$ cat src/rtl/multicycle_control.sv
// multicycle_control: multicycle MIPS-subset control FSM with memory wait timeout.
// Optional feature macro: MC_BNE_EN (accepts bne, opcode 000101).
module multicycle_control #(
  parameter int ALUOP_W     = 3,
  parameter int MEM_TIMEOUT = 15,
  parameter int TIMER_W     = 4
) (
  input  logic               clock,
  input  logic               reset_n,
  input  logic [5:0]         opcode,
  input  logic               zero,
  input  logic               mem_ready,
  output logic               pc_write,
  output logic               ir_write,
  output logic               mem_read,
  output logic               mem_write,
  output logic               iord,
  output logic               reg_write,
  output logic               reg_dst,
  output logic               mem_to_reg,
  output logic               alu_src_a,
  output logic [1:0]         alu_src_b,
  output logic [1:0]         pc_source,
  output logic [1:0]         tipols,
  output logic [ALUOP_W-1:0] alu_op,
  output logic [3:0]         state_out,
  output logic               retire,
  output logic               illegal,
  output logic               mem_timeout
);

  typedef enum logic [3:0] {
    S_FETCH  = 4'd0,
    S_DECODE = 4'd1,
    S_MEMADR = 4'd2,
    S_MEMRD  = 4'd3,
    S_MEMWB  = 4'd4,
    S_MEMWR  = 4'd5,
    S_EXEC   = 4'd6,
    S_ALUWB  = 4'd7,
    S_BRANCH = 4'd8,
    S_JUMP   = 4'd9,
    S_IEXEC  = 4'd10,
    S_IWB    = 4'd11,
    S_TRAP   = 4'd12
  } state_t;

  localparam logic [ALUOP_W-1:0] ALU_ADD = ALUOP_W'(0);
  localparam logic [ALUOP_W-1:0] ALU_SUB = ALUOP_W'(1);
  localparam logic [ALUOP_W-1:0] ALU_FN  = ALUOP_W'(2);
  localparam logic [ALUOP_W-1:0] ALU_AND = ALUOP_W'(3);
  localparam logic [ALUOP_W-1:0] ALU_OR  = ALUOP_W'(4);
  localparam logic [ALUOP_W-1:0] ALU_SLT = ALUOP_W'(5);

  localparam bit TO_EN = (MEM_TIMEOUT > 0);
  localparam logic [TIMER_W-1:0] TO_LAST =
    TIMER_W'((MEM_TIMEOUT > 0) ? MEM_TIMEOUT - 1 : 0);

  state_t             state_q, state_d;
  logic [TIMER_W-1:0] wait_q, wait_d;
  logic               illegal_q, illegal_d;
  logic               mto_q, mto_d;

  logic op_r, op_load, op_store, op_mem;
  logic op_beq, op_bne, op_j;
  logic op_addi, op_andi, op_ori, op_slti, op_imm;
  logic [1:0] size;
  logic [ALUOP_W-1:0] imm_op;
  logic wait_st, to_hit;

  assign op_r     = (opcode == 6'b000000);
  assign op_load  = (opcode == 6'b100011) ||
                    (opcode == 6'b100001) ||
                    (opcode == 6'b100000);
  assign op_store = (opcode == 6'b101011) ||
                    (opcode == 6'b101001) ||
                    (opcode == 6'b101000);
  assign op_mem   = op_load || op_store;
  assign op_beq   = (opcode == 6'b000100);
`ifdef MC_BNE_EN
  assign op_bne   = (opcode == 6'b000101);
`else
  assign op_bne   = 1'b0;
`endif
  assign op_j     = (opcode == 6'b000010);
  assign op_addi  = (opcode == 6'b001000);
  assign op_andi  = (opcode == 6'b001100);
  assign op_ori   = (opcode == 6'b001101);
  assign op_slti  = (opcode == 6'b001010);
  assign op_imm   = op_addi || op_andi || op_ori || op_slti;

  // Access size from the low opcode bits: x11 word, x01 half, x00 byte.
  assign size = (opcode[1:0] == 2'b01) ? 2'b01 :
                (opcode[1:0] == 2'b00) ? 2'b10 : 2'b00;

  assign imm_op = op_andi ? ALU_AND :
                  op_ori  ? ALU_OR  :
                  op_slti ? ALU_SLT : ALU_ADD;

  assign wait_st = (state_q == S_FETCH) ||
                   (state_q == S_MEMRD) ||
                   (state_q == S_MEMWR);

  // Fires on the last tolerated not-ready cycle of a wait state.
  assign to_hit = TO_EN && wait_st && !mem_ready &&
                  (wait_q == TO_LAST);

  // Next state, sticky trap causes and wait counter.
  always_comb begin
    state_d   = state_q;
    illegal_d = illegal_q;
    mto_d     = mto_q;
    unique case (state_q)
      S_FETCH: begin
        if (mem_ready)   state_d = S_DECODE;
        else if (to_hit) state_d = S_TRAP;
      end
      S_DECODE: begin
        unique case (1'b1)
          op_r:           state_d = S_EXEC;
          op_mem:         state_d = S_MEMADR;
          op_beq, op_bne: state_d = S_BRANCH;
          op_j:           state_d = S_JUMP;
          op_imm:         state_d = S_IEXEC;
          default: begin
            state_d   = S_TRAP;
            illegal_d = 1'b1;
          end
        endcase
      end
      S_MEMADR: state_d = op_store ? S_MEMWR : S_MEMRD;
      S_MEMRD: begin
        if (mem_ready)   state_d = S_MEMWB;
        else if (to_hit) state_d = S_TRAP;
      end
      S_MEMWB: state_d = S_FETCH;
      S_MEMWR: begin
        if (mem_ready)   state_d = S_FETCH;
        else if (to_hit) state_d = S_TRAP;
      end
      S_EXEC:   state_d = S_ALUWB;
      S_ALUWB:  state_d = S_FETCH;
      S_BRANCH: state_d = S_FETCH;
      S_JUMP:   state_d = S_FETCH;
      S_IEXEC:  state_d = S_IWB;
      S_IWB:    state_d = S_FETCH;
      S_TRAP:   state_d = S_TRAP;
      default:  state_d = S_TRAP;
    endcase
    if (to_hit) mto_d = 1'b1;
    if ((state_d != state_q) || mem_ready)
      wait_d = '0;
    else if (wait_st)
      wait_d = wait_q + TIMER_W'(1);
    else
      wait_d = '0;
  end

  // Control state registers.
  always_ff @(posedge clock or negedge reset_n) begin
    if (!reset_n) begin
      state_q   <= S_FETCH;
      wait_q    <= '0;
      illegal_q <= 1'b0;
      mto_q     <= 1'b0;
    end else begin
      state_q   <= state_d;
      wait_q    <= wait_d;
      illegal_q <= illegal_d;
      mto_q     <= mto_d;
    end
  end

  // Datapath strobes decoded from the current state.
  always_comb begin
    pc_write   = 1'b0;
    ir_write   = 1'b0;
    mem_read   = 1'b0;
    mem_write  = 1'b0;
    iord       = 1'b0;
    reg_write  = 1'b0;
    reg_dst    = 1'b0;
    mem_to_reg = 1'b0;
    alu_src_a  = 1'b0;
    alu_src_b  = 2'b00;
    pc_source  = 2'b00;
    tipols     = 2'b00;
    alu_op     = ALU_ADD;
    retire     = 1'b0;
    unique case (state_q)
      S_FETCH: begin
        mem_read  = 1'b1;
        alu_src_b = 2'b01;
        pc_write  = mem_ready && reset_n;
        ir_write  = mem_ready && reset_n;
      end
      S_DECODE: alu_src_b = 2'b11;
      S_MEMADR: begin
        alu_src_a = 1'b1;
        alu_src_b = 2'b10;
        tipols    = size;
      end
      S_MEMRD: begin
        mem_read = 1'b1;
        iord     = 1'b1;
        tipols   = size;
      end
      S_MEMWB: begin
        reg_write  = 1'b1;
        mem_to_reg = 1'b1;
        retire     = 1'b1;
        tipols     = size;
      end
      S_MEMWR: begin
        mem_write = 1'b1;
        iord      = 1'b1;
        retire    = mem_ready;
        tipols    = size;
      end
      S_EXEC: begin
        alu_src_a = 1'b1;
        alu_op    = ALU_FN;
      end
      S_ALUWB: begin
        reg_write = 1'b1;
        reg_dst   = 1'b1;
        retire    = 1'b1;
      end
      S_BRANCH: begin
        alu_src_a = 1'b1;
        alu_op    = ALU_SUB;
        pc_source = 2'b01;
        pc_write  = op_bne ? !zero : zero;
        retire    = 1'b1;
      end
      S_JUMP: begin
        pc_source = 2'b10;
        pc_write  = 1'b1;
        retire    = 1'b1;
      end
      S_IEXEC: begin
        alu_src_a = 1'b1;
        alu_src_b = 2'b10;
        alu_op    = imm_op;
      end
      S_IWB: begin
        reg_write = 1'b1;
        retire    = 1'b1;
      end
      default: ;
    endcase
  end

  assign state_out   = state_q;
  assign illegal     = illegal_q;
  assign mem_timeout = mto_q;

endmodule
$ cat config.mk
export PLATFORM = asap7
export DESIGN_NAME = multicycle_control
export DESIGN_NICKNAME = d
export VERILOG_FILES = /design/src/rtl/multicycle_control.sv
export SDC_FILE = /design/constraint.sdc
export NUM_CORES = 1
export LEC_CHECK = 0
export BUFFER_PORTS_ARGS = -buffer_cell BUFx2_ASAP7_75t_R
export CORE_MARGIN = 2
export CORE_UTILIZATION = 52
export CORNER = WC
export CTS_CLUSTER_SIZE = 12
export DETAILED_ROUTE_END_ITERATION = 6
export HOLD_SLACK_MARGIN = 6.0
export PLACE_DENSITY = 0.81
export SKIP_LAST_GASP = 1
export SLEW_MARGIN = 20
export SYNTH_ARGS = -nofsm -noshare
export SYNTH_HDL_FRONTEND = slang
export SYNTH_SLANG_ARGS = --single-unit
export TNS_END_PERCENT = 100
$ cat constraint.sdc
# times in ps, capacitances in fF
create_clock -name clock -period 445 [get_ports clock]
set_input_delay 44.5 -clock clock [delete_from_list [all_inputs] [get_ports clock]]
set_output_delay 44.5 -clock clock [all_outputs]
set_load 10 [all_outputs]
==> results.sh, run 1 <==
export IMPL_io_buffer_count=34
export IMPL_layout_drive_gt1_share_pct=50.3
export IMPL_crit_path_max_fanout=4
export IMPL_antenna_cells=0
export IMPL_syn_inst=121
export IMPL_fmax_mhz=2240
export IMPL_setup_ws_ps=-0.740
export IMPL_maxSlewViolCount=0
export IMPL_pre_cts_slack_ps=32.0
export IMPL_gp_congestion=0.536
export IMPL_cp_required_ps=401
export IMPL_ys_seq_elements=10
export IMPL_clk_latency_ps=61
export IMPL_yosysWarningCount=1
export IMPL_synth_distinct_cells=35
export IMPL_ir_worst_vdd_uv=7180
export IMPL_hp_class="in -> async"
export IMPL_fin_area_um2=19.9
export IMPL_powerDensity_nw_per_um2=12400
export IMPL_cts_htree_levels=1
export IMPL_avgRoutedWirePerCell_um=1.87
export IMPL_syn_cell_area_um2=14.2
export IMPL_clkTransAtPathRegs_ps=28
export IMPL_synth_top_area_share_pct=26.7
export IMPL_crit_path_start_kind="flop"
export IMPL_numCtsBuffers=3
export IMPL_grt_overflow=0
export IMPL_maxSlewHeadroom_pct=74.0
export IMPL_drc_errors=0
export IMPL_fp_dieArea_um2=85.1
export IMPL_grt_pass1_vias=1252
export IMPL_seq_area_frac_synth_pct=26.7
export IMPL_nFillCells=137
export IMPL_status="complete, but fails checks"
export IMPL_leakage_nw=259
export IMPL_hpwl_um=300
export IMPL_clockBufferDepth=2
export IMPL_initial_core_util_pct=56.9
export IMPL_grt_max_degree=15
export IMPL_grt_first_pass_wirelength_um=628
export IMPL_core_um2=24.9
export IMPL_violations="negative setup slack"
export IMPL_worst_pin_slew_ps=83.3
export IMPL_ant_nets=0
export IMPL_syn_to_final_growth_pct=40.1
export IMPL_die_y_um=9.22
export IMPL_cp_arrival_ps=401
export IMPL_layout_common_cells="BUFx2, INVx1, AO21x1, DFFASRHQNx1, TIEHIx1"
export IMPL_layout_commonest_cell="BUFx2"
export IMPL_yosys_top_cells_area="DFFASRHQNx1, AO21x1, AND2x2"
export IMPL_critPathKind="reg -> out"
export IMPL_synth_largest_area_cell="DFFASRHQNx1"
export IMPL_initialDrtViolationCount=78
export IMPL_rsz0062_at_grt="yes"
export IMPL_routed_wirelength_um=403
export IMPL_setup_violations=1
export IMPL_cts_tree="done"
export IMPL_layout_min_cycle_time_ps=446
export IMPL_cts_root_buffer="BUFx2"
export IMPL_vias_per_cell=6.27
export IMPL_cts_sinks=10
export IMPL_nNetsFinal=190
export IMPL_place_area_um2=17.9
export IMPL_finClkSkew_ps=6.17
export IMPL_cap_violations=0
export IMPL_dieWidth_um=9.22
export IMPL_io_pins=35
export IMPL_endpoint_kind="primary output"
export IMPL_syn_avg_cell_area_um2=0.117
export IMPL_rows=18
export IMPL_hold_viol=0
export IMPL_finalCritPeriodShare_pct=100
export IMPL_via_count=1349
export IMPL_holdWs_ps=24.0
export IMPL_dr_pass1_iters=4
export IMPL_grt_use_total_pct=5.63
## power by group
part / internal (mW) / switching (mW)
registers: 0.0236 / 0.00561
clock network: 0.0112 / 0.00748
logic: 0.0739 / 0.125
## cell type report
cell class / instances / area, um^2 / area share, %
tap: 36 / 1.05 / 5.28
sequential: 10 / 3.79 / 19.1
multi-input combinational: 83 / 8.76 / 44.1
inverter: 18 / 0.846 / 4.26
tie: 10 / 0.437 / 2.20
clock buffer: 4 / 0.394 / 1.98
timing repair buffer: 54 / 4.59 / 23.1
## layer usage
| metal | GRT usage (%) | vias to the layer above | wire length (um) |
|---|---|---|---|
| M6 | 0 | 0 | 0 |
| M3 | 11.1 | 102 | 200 |
| M1 | - | 524 | - |
| M4 | 3.98 | 21 | 54 |
| M2 | 10.8 | 702 | 132 |
| M5 | 1.61 | 0 | 15 |
| M7 | 0 | - | 0 |
## synth_stat cells
| master | number |
|---|---|
| AND5x1 | 1 |
| OR4x2 | 1 |
| AO21x1 | 11 |
| AND2x2 | 9 |
| OR3x1 | 4 |
| INVx2 | 1 |
| AO221x2 | 1 |
| NOR2x1 | 8 |
| TIEHIx1 | 1 |
| OR4x1 | 5 |
| AND3x2 | 1 |
| AND3x1 | 8 |
| AO32x1 | 3 |
| DFFASRHQNx1 | 10 |
| AO21x2 | 2 |
| BUFx2 | 5 |
| AO22x1 | 2 |
| XNOR2x1 | 2 |
| OAI21x1 | 2 |
| NOR2x2 | 1 |
| NAND2x1 | 1 |
| INVx1 | 16 |
| XOR2x2 | 3 |
| INVx3 | 1 |
| NAND3x1 | 1 |
| BUFx3 | 2 |
| BUFx6f | 2 |
| AND3x4 | 1 |
| OA211x2 | 1 |
| AOI21x1 | 2 |
| OR5x1 | 1 |
| AND4x1 | 7 |
| AO221x1 | 1 |
| OA21x2 | 2 |
| OR2x2 | 2 |
## final timing paths
check                                   from           end  slack (ps)  cells past startpoint
worst max-delay path            state_out[1]     alu_op[1]        -0.7                      6
worst min-delay path                 reset_n     wait_q[0]          24                      3
worst max register to register  state_out[2]  state_out[1]          20                      7
worst min register to register   mem_timeout   mem_timeout          82                      1
max in group asynchronous            reset_n  state_out[3]         357                      4
min in group clock                 opcode[3]       illegal          58                      4
## critical path, cell delays in order, from the launching register on
cell	delay, ps
DFFASRHQNx1	116
INVx3	26
AND4x1	53
AND2x2	39
AND4x1	46
AO21x2	28
BUFx6f	33
## per-stage QoR
stage / power [mW] / std cells / TNS (ps) / util (%)
after floorplan: 0.177 / 130 / 0 / -
after CTS: 0.238 / 212 / -6.56 / 77.7
after global routing: 0.255 / 215 / -20.9 / 79.7
after global placement: 0.205 / 198 / 0 / 71.6
final: 0.247 / 215 / -0.740 / 79.7
after detailed placement: 0.207 / 198 / 0 / 71.6
## registers in the layout, summed over array words and instances, names as in the netlist
signal,flops
mem_timeout,1
state_out,4
wait_q,4
illegal,1
## repair_timing
| item | CTS | global route |
|---|---|---|
| setup buffers | 7 | 3 |
| pin swaps | 0 | 1 |
| hold endpoints to repair | 10 | 0 |
| endpoints found under the setup margin | 12 | 12 |
| hold buffers | 3 | 0 |
| gates resized for setup | 12 | 12 |
## cell families (layout without fill, tap and decap cells)
| family | count (synthesis) | in the layout | synth area share, % |
|---|---|---|---|
| AO/OA/AOI/OAI | 27 | 27 | 20.2 |
| XOR/XNOR | 5 | 5 | 5.86 |
| buffers and inverters | 27 | 76 | 11.7 |
| flip-flops | 10 | 10 | 26.7 |
| other | 1 | 10 | 0.308 |
| AND/OR/NAND/NOR | 51 | 51 | 35.1 |
Power figures use the tool's default switching activity.
==> run 2: changes to the inputs <==
Settings changed: CORE_UTILIZATION 52 to 56, PLACE_DENSITY 0.81 to 0.86.
Clock period 445 ps to 540 ps, I/O delays scaled along.
==> run 2 against run 1 <==
Compared with the run above: the flow now finishes without violations; critical path depth down 1; hold slack worse by 7.5 ps; sequential share of layout area up 2.0 points; design area down 9.6%; first-iteration DRC count down 72%; sequential power down 7.2%; utilization down 5.3 points; via count down 4.3%; clock power down 18%; largest power group unchanged.
==> results.sh, run 2 (synthesis results as in run 1) <==
export IMPL_nFillCells=132
export IMPL_layout_commonest_cell="BUFx2"
export IMPL_switchingPower_mw=0.108
export IMPL_grt_first_pass_wirelength_um=572
export IMPL_cts_setup_buffers=0
export IMPL_crit_path_max_fanout=12
export IMPL_finalCritPeriodShare_pct=91.9
export IMPL_routed_wirelength_um=362
export IMPL_fin_tns_setup_ps=0
export IMPL_cts_sinks=10
export IMPL_endpoint_kind="primary output"
export IMPL_layout_drive_gt1_share_pct=41.7
export IMPL_p_int_mw=0.0729
export IMPL_layout_min_cycle_time_ps=496
export IMPL_maxSlewHeadroom_pct=53.3
export IMPL_initial_core_util_pct=58.8
export IMPL_antenna_cells=0
export IMPL_worst_pin_slew_ps=149
export IMPL_cts_root_buffer="BUFx2"
export IMPL_dr_pass1_iters=3
export IMPL_clkTransAtPathRegs_ps=32
export IMPL_p_seq_share_pct=15.0
export IMPL_m2_length_um=122
export IMPL_cts_tree="done"
export IMPL_post_cts_resize_count=0
export IMPL_cp_arrival_ps=442
export IMPL_hpwl_um=293
export IMPL_grt_use_total_pct=5.52
export IMPL_status="completed"
export IMPL_r2r_start="state_out[2]"
export IMPL_grt_overflow=0
export IMPL_crit_path_start_kind="flop"
export IMPL_fp_dieArea_um2=81.6
export IMPL_via_count=1291
export IMPL_io_pins=35
export IMPL_cp_required_ps=486
export IMPL_hp_class="in -> async"
export IMPL_powerDensity_nw_per_um2=10100
export IMPL_routed_wl_m4_um=47
export IMPL_cts_htree_levels=1
export IMPL_pwr_share_comb_pct=76.6
export IMPL_hold_viol=0
export IMPL_core_um2=24.1
export IMPL_critPathKind="reg -> out"
export IMPL_m3_length_um=179
export IMPL_dieWidth_um=9.03
export IMPL_grt_max_degree=15
export IMPL_reg2regPathDepth=5
export IMPL_finClkSkew_ps=4.07
export IMPL_rows=18
export IMPL_nNetsFinal=174
export IMPL_clockBufferDepth=2
export IMPL_avgRoutedWirePerCell_um=1.82
export IMPL_cap_violations=0
export IMPL_layout_common_cells="BUFx2, INVx1, AO21x1"
export IMPL_total_power_mw=0.181
export IMPL_vias_per_cell=6.49
export IMPL_r2r_end="wait_q[2]"
export IMPL_maxSlewViolCount=0
export IMPL_io_buffer_count=34
export IMPL_ir_worst_vdd_uv=4510
export IMPL_rsz0062_at_grt="no"
export IMPL_switching_share_pct=59.6
export IMPL_syn_to_final_growth_pct=26.6
export IMPL_setup_violations=0
export IMPL_p_clk_share_pct=8.5
export IMPL_grt_pass1_vias=1132
export IMPL_die_y_um=9.03
export IMPL_leakage_nw=210
export IMPL_rrSetupSlack_ps=89
export IMPL_initialDrtViolationCount=22
export IMPL_fmax_mhz=2010
export IMPL_ant_nets=0
export IMPL_gp_congestion=0.523
export IMPL_drc_errors=0
export IMPL_clk_latency_ps=59
export IMPL_cts_hold_buf=1
export IMPL_numCtsBuffers=3
run 2: metrics by stage:
stage          util, %  hold slack, ps  instance area, um^2  worst slack, ps  instances
3_5_place_dp      72.5            63.5                 17.5             96.6        194
2_1_floorplan        -            25.8                 14.6             12.4        130
6_report          74.4            16.5                 18.0             43.7        199
5_1_grt           74.4            13.3                 18.0             26.2        199
4_1_cts           74.4            15.5                 18.0             42.1        199
3_3_place_gp      72.5            63.0                 17.5              108        194
run 2: final cells by class:
class	instances	area [um^2]	share of cell area (%)
timing repair buffer	38	2.77	15.4
clock buffer	4	0.394	2.19
sequential	10	3.79	21.1
multi-input combinational	83	8.69	48.4
tap	36	1.05	5.84
inverter	18	0.831	4.63
tie	10	0.437	2.44
run 2: worst max-delay path: stages, from the launching register on:
cell	delay, ps
DFFASRHQNx1	150
AND4x1	67
AND2x2	38
AND4x1	45
AO21x1	24
BUFx2	57
run 2: how the worst max path moves through the flow:
stage / start / end / depth (start not counted)
after floorplan: state_out[1] / pc_write / 4
after global placement: state_out[2] / wait_q[2] / 5
after detailed placement: state_out[2] / wait_q[2] / 5
after CTS: state_out[0] / alu_op[1] / 5
after global routing: state_out[0] / alu_op[1] / 5
final: state_out[0] / alu_op[1] / 5
run 2: power groups by stage:
stage	Sequential, mW	Combinational (mW)	Clock [mW]
floorplan	0.0234	0.122	0
global placement	0.0271	0.138	0
detailed placement	0.0274	0.139	0
CTS	0.0271	0.139	0.0154
global route	0.0275	0.143	0.0164
finish	0.0271	0.139	0.0154
run 2: layer usage:
layer | vias to the layer above | GRT usage [%] | part of all wire (%)
M1 | 492 | - | -
M2 | 655 | 11.7 | 34
M3 | 119 | 11.3 | 49
M4 | 25 | 2.26 | 13
M5 | 0 | 1.40 | 3.3
M6 | 0 | 0 | 0
M7 | - | 0 | 0
